File: config.mk
export PLATFORM = ihp-sg13g2
export DESIGN_NAME = mem_arbiter
export DESIGN_NICKNAME = d
export VERILOG_FILES = /design/src/rtl/cpu_types_pkg.sv /design/src/rtl/mem_arbiter.sv
export SDC_FILE = /design/constraint.sdc
export NUM_CORES = 1
export LEC_CHECK = 0
export ABC_AREA = 1
export BUFFER_PORTS_ARGS = -buffer_cell sg13g2_buf_2
export CAP_MARGIN = 20
export CORE_ASPECT_RATIO = 0.7
export CORE_MARGIN = 18
export CORE_UTILIZATION = 34
export DETAILED_ROUTE_END_ITERATION = 6
export PLACE_DENSITY = 0.92
export SETUP_SLACK_MARGIN = 0.2
export SYNTH_ARGS = -nofsm -noshare
export SYNTH_HDL_FRONTEND = slang
export SYNTH_SLANG_ARGS = --single-unit
File: constraint.sdc
create_clock -name CLK -period 1.7 [get_ports CLK]
set_clock_uncertainty 0.2 [all_clocks]
set_input_delay 0 -clock CLK [delete_from_list [all_inputs] [get_ports CLK]]
set_output_delay 0 -clock CLK [all_outputs]
set_load 0.02 [all_outputs]
File: src/rtl/cpu_types_pkg.sv
// Shared CPU-side types: RAM word, RAM status and memory arbiter state.
// Latency: n/a (types only).
// Backpressure: n/a (types only).
package cpu_types_pkg;

    typedef logic [31:0] word_t;

    typedef enum logic [1:0] {
        FREE   = 2'd0,
        BUSY   = 2'd1,
        ACCESS = 2'd2,
        ERROR  = 2'd3
    } ramstate_t;

    typedef enum logic [1:0] {
        IDLE  = 2'd0,
        GNT_I = 2'd1,
        GNT_D = 2'd2
    } arb_state_t;

endpackage

File: src/rtl/mem_arbiter.sv
// Shares one RAM port between icache and dcache; dcache has priority, ifetch starvation bounded by DSTREAK_MAX.
// Latency: request sampled in IDLE, granted next cycle, wait drops in the ACCESS cycle; 1 dead cycle between grants.
// Backpressure: requesters hold inputs while their wait is high; RAM stalls with BUSY/FREE, ERROR retries the access.
//
// Ports:
//   CLK, nRST                        clock, async active-low reset
//   iREN, iaddr -> iwait, iload      icache read side
//   dREN, dWEN, daddr, dstore
//                -> dwait, dload     dcache read/write side
//   ramREN, ramWEN, ramaddr,
//   ramstore <- ramload, ramstate    unified RAM port
//   ram_err                          pulses each cycle the granted access sees ERROR
module mem_arbiter
    import cpu_types_pkg::*;
#(
    parameter int DSTREAK_MAX = 4
) (
    input  logic      CLK,
    input  logic      nRST,
    input  logic      iREN,
    input  word_t     iaddr,
    output logic      iwait,
    output word_t     iload,
    input  logic      dREN,
    input  logic      dWEN,
    input  word_t     daddr,
    input  word_t     dstore,
    output logic      dwait,
    output word_t     dload,
    output logic      ramREN,
    output logic      ramWEN,
    output word_t     ramaddr,
    output word_t     ramstore,
    input  word_t     ramload,
    input  ramstate_t ramstate,
    output logic      ram_err
);

    localparam logic [3:0] STREAK_MAX = 4'(DSTREAK_MAX);

    arb_state_t state, state_next;
    logic [3:0] dstreak, dstreak_next;
    logic       d_req;

    assign d_req = dREN | dWEN;

    always_ff @(posedge CLK or negedge nRST) begin
        if (!nRST) begin
            state   <= IDLE;
            dstreak <= '0;
        end else begin
            state   <= state_next;
            dstreak <= dstreak_next;
        end
    end

    always_comb begin
        state_next   = state;
        dstreak_next = dstreak;
        iwait        = 1'b1;
        iload        = '0;
        dwait        = 1'b1;
        dload        = '0;
        ramREN       = 1'b0;
        ramWEN       = 1'b0;
        ramaddr      = '0;
        ramstore     = '0;
        ram_err      = 1'b0;

        case (state)
            IDLE: begin
                // A streak only matters while an ifetch is actually waiting.
                if (!iREN) begin
                    dstreak_next = '0;
                end
                if (d_req && !(iREN && (dstreak == STREAK_MAX))) begin
                    state_next = GNT_D;
                end else if (iREN) begin
                    state_next = GNT_I;
                end
            end

            GNT_I: begin
                if (!iREN) begin
                    // Abort: enables fall now, no completion, streak untouched.
                    state_next = IDLE;
                end else begin
                    ramREN  = 1'b1;
                    ramaddr = iaddr;
                    case (ramstate)
                        ACCESS: begin
                            iwait        = 1'b0;
                            iload        = ramload;
                            state_next   = IDLE;
                            dstreak_next = '0;
                        end
                        ERROR:   ram_err = 1'b1;
                        default: ;
                    endcase
                end
            end

            GNT_D: begin
                if (!d_req) begin
                    state_next = IDLE;
                end else begin
                    ramaddr  = daddr;
                    ramstore = dstore;
                    // Write wins when both enables are raised.
                    ramWEN   = dWEN;
                    ramREN   = dREN & ~dWEN;
                    case (ramstate)
                        ACCESS: begin
                            dwait      = 1'b0;
                            dload      = ramload;
                            state_next = IDLE;
                            if (iREN && (dstreak != STREAK_MAX)) begin
                                dstreak_next = dstreak + 4'd1;
                            end
                        end
                        ERROR:   ram_err = 1'b1;
                        default: ;
                    endcase
                end
            end

            default: state_next = IDLE;
        endcase
    end

endmodule

==> results of run 1 <==
==> metrics by stage <==
stage | hold WS, ns | cells
after floorplan | -0.109 | 309
after global placement | 0.0111 | 584
after detailed placement | 0.00964 | 584
after CTS | 0.00637 | 591
after global routing | 0.0189 | 596
final | 0.00737 | 596
==> what timing repair did <==
item	CTS	global route
endpoints found under the setup margin	4	64
gates resized for setup	1	1
hold buffers	4	0
pin swaps	0	1
cloned	0	0
hold endpoints to repair	8	0
setup buffers	0	5
==> critical path, cell delays in order, from the launching register on <==
cell and delay (ns):
dfrbpq_1 0.18, inv_1 0.06, nand2_1 0.08, inv_2 0.08, nand2_2 0.12, buf_4 0.13, buf_2 0.11, buf_2 0.12
nor2b_1 0.07, buf_2 0.11
==> how the worst max path moves through the flow <==
stage          startpoint  cells after the start      endpoint
6_report         state[0]                      9   ramstore[8]
5_1_grt          state[0]                      9  ramstore[10]
4_1_cts          state[0]                      7     dload[19]
3_5_place_dp     state[0]                      9   ramstore[8]
3_3_place_gp     state[0]                      7      dload[0]
2_1_floorplan    state[0]                      7     dload[22]
==> cells in the final DEF (no fill, tap or decap) <==
cell           instances
a221oi_1               1
dfrbpq_1               6
nor2_2                 1
nor2b_1               34
nand2b_1               2
nor2_1                74
inv_2                  1
nor3_1                 2
buf_4                  5
nand2_1               52
buf_1                 24
o21ai_1               33
nand3_1                9
dlygate4sd3_1          4
buf_8                  1
inv_1                 72
buf_2                270
a21oi_1                1
nand2_2                3
nand4_1                1
==> power by group through the flow <==
| stage | clock network, uW | logic [uW] | registers, uW |
|---|---|---|---|
| 6_report | 98.8 | 1240 | 274 |
| 5_1_grt | 110 | 1330 | 278 |
| 4_1_cts | 101 | 1230 | 274 |
| 3_5_place_dp | 0 | 1220 | 275 |
| 3_3_place_gp | 0 | 1190 | 274 |
| 2_1_floorplan | 0 | 658 | 268 |
==> area by class of cell <==
cell class | count | area share
timing repair buffer | 301 | 0.528
multi-input combinational | 213 | 0.331
inverter | 73 | 0.0768
sequential | 6 | 0.0566
clock buffer | 3 | 0.00838
==> layer usage <==
layer   vias up  GRT usage  share of wire
Metal5        -          0              0
Metal4        0          0          0.023
Metal3       56      0.228           0.54
Metal2     1197      0.259           0.43
Metal1     1476          -              -
==> sequential cells by signal (all words and copies together) (netlist names) <==
register	count
state	2
dstreak	4
==> cells by family after synthesis <==
group / synth area share
AND/OR/NAND/NOR: 0.549
flip-flops: 0.116
AO/OA/AOI/OAI: 0.127
buffers and inverters: 0.208
==> impl_metrics.yaml, run 1 <==
clocking:
  numCtsBuffers: 3
  htree_levels: 1
  clk_path_buf_depth: 2
  cts.clk_slew.worst_paths_ns: 0.03
  root_buffer: "buf_4"
  insertion_delay_ns: 0.16
  clkSinkCount: 6
  cts_tree: "built"
power_and_ir_drop:
  peakVddDrop_mv: 5.01
  power.leakage_uw: 0.154
  p_per_area_mw_per_mm2: 310
  clockPowerShare: 0.061
  pwr-share-comb: 0.769
  switching_power_uw: 817
  p_total_uw: 1610
  p_int_uw: 796
  swShare: 0.507
  pwr-share-seq: 0.170
drt:
  postRouteAntennaNets: 0
  wl_um: 14700
  drtPass1Iterations: 4
  wl_metal2_um: 6340
  drc_errors: 0
  routed-wl-metal4_um: 339
  viasPerCell: 4.58
  metal3_length_um: 7970
  avgRoutedWirePerCell_um: 24.6
  num_vias: 2729
  drt_iter0_drc: 117
die:
  core_mm2: 0.00699
  rows: 18
  dieWidth_um: 139
  well_tap_count: 0
  die_area_mm2: 0.0151
  pin_count: 268
  start_util: 0.363
  die_height_um: 108
synth:
  synth_nets: 444
  synth_area_per_cell_um2: 8.20
  synth.most_common_cell: "nor2_1"
  yosysWarnings: 1
  ys_types: 17
  ys_ff_latch: 6
  synth_ff_type: "dfrbpq_1"
  syn_inst: 309
  seq_area_frac_synth: 0.116
  synth_top_cell_area_share: 0.212
  synth_area_leaders: "nor2_1 (21%), inv_1 (15%), nand2_1 (15%), nor2b_1 (12%), o21ai_1 (12%)"
  synth_area_mm2: 0.00253
  ys_top_cells_by_count: "nor2_1 (74), inv_1 (72), nand2_1 (53)"
  synth_area_leader_cell: "nor2_1"
setup_path:
  r2r_end: "dstreak[3]"
  rr_startpoint: "state[0]"
  worstPathRequired_ns: 1.50
  startpoint_type: "flip-flop"
  reg2reg_slack_ns: 0.42
  end_kind: "output pin"
  crit_fanout: 8
  arrival_ns: 1.21
  reg2regPathDepth: 9
  path_class: "flip-flop to output pin"
worst_hold_path:
  min_from: "dWEN"
  hold_class: "input pin to flip-flop"
  worst_hold_path.endpoint: "state[1]"
  holdPathStages: 5
timing:
  postLayoutSetupSlackWorst_ns: 0.293
  fin_crit_sh: 0.828
  relSlewSlack: 0.933
  timing.final.crit_period_ns: 1.41
  setup_tns_ns: 0
  maxSlewViolCount: 0
  timing.fmax_ghz: 0.711
  rsz0062_at_grt: "false"
  worst_pin_slew_ns: 0.169
  hold_violations: 0
  setup_violations: 0
  drv_fanout: 0
finish:
  areaGrowthSynthToFinish_pct: 105
  final_area_mm2: 0.00520
  multi_input_comb_area_mm2: 0.00172
  final-seq-area_um2: 294
  utilization: 0.744
  nets: 733
  nFillCells: 363
  antennaDiodeCount: 0
  drive_gt1_frac: 0.471
global_routing:
  grt_pass1_wl_um: 19900
  antenna_found_initial: 0
  grtUsageTotal: 0.121
  grt_start_max_net_pins: 9
  grt_pass1_vias: 2591
  grt.overflow.total: 0
placed_design:
  portBuffers: 267
  pre_cts_slack_ns: 0.371
  gp_congestion: 0.693
  post-dp-hpwl_um: 13200
  placed_area_mm2: 0.00502
run_status:
  outcome: "completed"
run:
  maxCapViolCount: 0
Power figures use the tool's default switching activity.
==> inputs of run 2 (changes only) <==
ABC_AREA = 0   (was 1)
CORE_UTILIZATION = 30   (was 34)
PLACE_DENSITY = 0.87   (was 0.92)
clock period = 1.3 ns   (was 1.7 ns; I/O delays follow)
==> impl_metrics.yaml, run 2 <==
run_status:
  outcome: "stopped before the end"
  stop_stage: "global routing (5_1_grt)"
  tool.error: "[ERROR DPL-0038] Utilization greater than 100%, impossible to legalize"
placed_design:
  gp_congestion: 0.687
  post-dp-hpwl_um: 13300
  dp_cells: 515
  portBuffers: 267
synth:
  synth_area_leaders: "and2_1 (38%), a22oi_1 (15%), dfrbpq_1 (13%), inv_1 (8.7%), buf_2 (3.1%)"
  yosysWarnings: 1
  ys_types: 25
  synth_area_mm2: 0.00232
  syn_inst: 229
  synth_area_leader_cell: "and2_1"
  synth_mux_area_frac: 0
  synth_top_cell_area_share: 0.375
  synth_comb_area_leader: "simple AND/OR/NAND/NOR gates"
  synth_compound_area_frac: 0.190
  synth_ff_type: "dfrbpq_1"
  yosys.area_share.simple: 0.494
  ys_ff_latch: 6
  synth_xor_area_frac: 0.0188
  synth_nets: 364
  synth.most_common_cell: "and2_1"
  synth_area_per_cell_um2: 10.1
  seq_area_frac_synth: 0.127
  ys_top_cells_by_count: "and2_1 (96), inv_1 (37), a22oi_1 (33)"
die:
  start_util: 0.309
  die_height_um: 110
  pin_count: 268
  dieWidth_um: 141
  rows: 19
clocking:
  clkSinkCount: 6
  root_buffer: "buf_4"
  clk_path_buf_depth: 2
  numCtsBuffers: 3
  htree_levels: 1
timing:
  postGrtWorstEndpoint: "dload[6]"
  worst_endpoint_kind: "top-level output"
global_routing:
  grt_start_max_net_pins: 9
## run 2: cell count changes after synthesis, sizes merged, moves of 27 or more
cell   change
nand2     -50
nor2b     -32
and2      +96
inv       -36
o21ai     -27
a22oi     +33
nor2      -68
## run 2: cell families after synthesis
group                     count (synthesis)
and+or+nand+nor                         125
buffers and inverters                    54
AOI/OAI and AO/OA                        41
DFF                                       6
xor gates and xnor gates                  3
## run 2: stage by stage
| step | instance area [um2] | setup slack, ns | hold slack, ns |
|---|---|---|---|
| 3_3_place_gp | 4890 | 0.0705 | 0.00912 |
| 2_1_floorplan | 2320 | 0.204 | -0.104 |
| 4_1_cts | 6940 | 0.00430 | -0.138 |
| 3_5_place_dp | 4890 | -0.00575 | 0.00829 |
## run 2: timing repair
item / 4_1_cts
setup buffers: 14
pin swaps: 82
hold buffers: 2
endpoints found under the hold margin: 12
resized for setup: 147
setup endpoints to repair: 132
==> inputs of run 3 (changes only) <==
CORE_AREA = 18 18 109 112   (was unset)
CORE_ASPECT_RATIO = unset   (was 0.7)
CORE_MARGIN = unset   (was 18)
CORE_UTILIZATION = unset   (was 30)
DIE_AREA = 0 0 127 130   (was unset)
PLACE_DENSITY = unset   (was 0.87)
PLACE_DENSITY_LB_ADDON = 0.15   (was unset)
SETUP_SLACK_MARGIN = unset   (was 0.2)
==> impl_metrics.yaml, run 3 <==
run_status:
  outcome: "completed"
placed_design:
  post-dp-hpwl_um: 12600
  portBuffers: 267
  gp_congestion: 0.683
power_and_ir_drop:
  power.leakage_uw: 0.229
  peakVddDrop_mv: 2.15
  p_per_area_mw_per_mm2: 213
  p_total_uw: 1150
clocking:
  numCtsBuffers: 3
  clk_path_buf_depth: 2
  htree_levels: 1
  clkSinkCount: 6
  root_buffer: "buf_4"
  cts_tree: "built"
  insertion_delay_ns: 0.16
  cts.clk_slew.worst_paths_ns: 0.03
drt:
  drtPass1Iterations: 4
  avgRoutedWirePerCell_um: 27.2
  drt_iter0_drc: 123
  drc_errors: 0
  num_vias: 2566
  metal3_length_um: 6560
  postRouteAntennaNets: 0
  routed-wl-metal4_um: 378
  wl_metal2_um: 7520
  wl_um: 14500
  viasPerCell: 4.82
global_routing:
  grt_start_max_net_pins: 9
  grt_pass1_vias: 2512
  grt_pass1_wl_um: 19700
  grt.overflow.total: 0
  grtUsageTotal: 0.110
  antenna_found_initial: 0
timing:
  worst_pin_slew_ns: 0.167
  holdWs_ns: 0.00887
  maxSlewViolCount: 0
  relSlewSlack: 0.933
  setup_violations: 0
  rsz0062_at_grt: "true"
  drv_fanout: 0
  fin_crit_sh: 0.969
  timing.fmax_ghz: 0.794
  hold_violations: 0
  timing.final.crit_period_ns: 1.26
setup_path:
  startpoint_type: "flip-flop"
  path_class: "flip-flop to output pin"
  crit_fanout: 7
  arrival_ns: 1.06
  end_kind: "output pin"
  worstPathRequired_ns: 1.10
synth:
  synth_area_leader_cell: "and2_1"
  syn_inst: 229
  synth_area_mm2: 0.00232
  ys_types: 25
  yosysWarnings: 1
  synth_area_per_cell_um2: 10.1
  synth_nets: 364
  synth_ff_type: "dfrbpq_1"
  synth.most_common_cell: "and2_1"
  ys_top_cells_by_count: "and2_1 (96), inv_1 (37), a22oi_1 (33)"
  ys_ff_latch: 6
  synth_top_cell_area_share: 0.375
  synth_area_leaders: "and2_1 (38%), a22oi_1 (15%), dfrbpq_1 (13%), inv_1 (8.7%), buf_2 (3.1%)"
  seq_area_frac_synth: 0.127
finish:
  areaGrowthSynthToFinish_pct: 133
  layout_commonest_cell: "buf_2"
  nFillCells: 459
  drive_gt1_frac: 0.575
  utilization: 0.656
  top_regs: "dstreak (4), state (2)"
  layout_common_cells: "buf_2 (269), and2_1 (95), inv_1 (36)"
  nets: 669
  top_register: "dstreak"
  largest_reg_flops: 4
  antennaDiodeCount: 0
die:
  die_height_um: 130
  start_util: 0.282
  rows: 24
  well_tap_count: 0
  die_area_mm2: 0.0165
  pin_count: 268
  core_mm2: 0.00823
  dieWidth_um: 127
run:
  maxCapViolCount: 0
worst_hold_path:
  hold_class: "input pin to output pin"
[run 3: cell counts after synthesis]
Identical to the previous run, type by type.
[run 3: final timing paths]
kind	from	end	slack, ns	depth (start not counted)
max in group asynchronous	nRST	dstreak[0]	0.62	2
min reg2reg	dstreak[2]	dstreak[2]	0.12	2
max reg2reg	state[1]	state[1]	0.06	4
min	dstore[20]	ramstore[20]	0.009	3
min in group asynchronous	nRST	state[1]	0.26	2
max	state[1]	ramaddr[8]	0.04	6
[run 3: through the flow]
step / setup WS, ns / setup TNS [ns] / cell area, um2 / std cells
5_1_grt: -0.0343 / -0.251 / 5400 / 532
2_1_floorplan: 0.171 / 0 / 2320 / 229
3_5_place_dp: 0.0781 / 0 / 4870 / 509
3_3_place_gp: 0.110 / 0 / 4870 / 509
4_1_cts: 0.00429 / 0 / 5210 / 527
6_report: 0.0403 / 0 / 5400 / 532
[run 3: logic make-up after synthesis]
kind of cell | after synthesis | synth area share
DFF | 6 | 0.127
and+or+nand+nor | 125 | 0.494
buffers and inverters | 54 | 0.171
AOI/OAI and AO/OA | 41 | 0.190
xor gates and xnor gates | 3 | 0.0188
[run 3: power by group]
part,switching (uW),internal [uW]
sequential,9.25,267
combinational,358,383
clock,46.3,84.0
[run 3: final cells by class]
type                       instances  area [um2]  area share
clock buffer                       3        43.5     0.00807
sequential                         6         298      0.0551
inverter                          37         203      0.0377
multi-input combinational        169        1650       0.306
timing repair buffer             317        3200       0.593
[run 3: layer usage]
layer	GRT usage	part of all wire	vias to the layer above
Metal1	-	-	1338
Metal2	0.267	0.52	1155
Metal3	0.182	0.45	73
Metal4	0.000836	0.026	0
Metal5	0	0	-
[run 3: critical path, stage by stage, from the launching register on]
cell,delay (ns)
dfrbpq_2,0.21
nand2b_1,0.15
nor2_2,0.16
buf_2,0.16
a22oi_1,0.08
inv_1,0.05
buf_2,0.10
[run 3: timing repair]
item | 4_1_cts | 5_1_grt
endpoints found under the hold margin | 12 | 0
resized for setup | 16 | 25
setup endpoints to repair | 97 | 105
setup buffers | 5 | 5
hold buffers | 10 | 0
pin swaps | 3 | 6
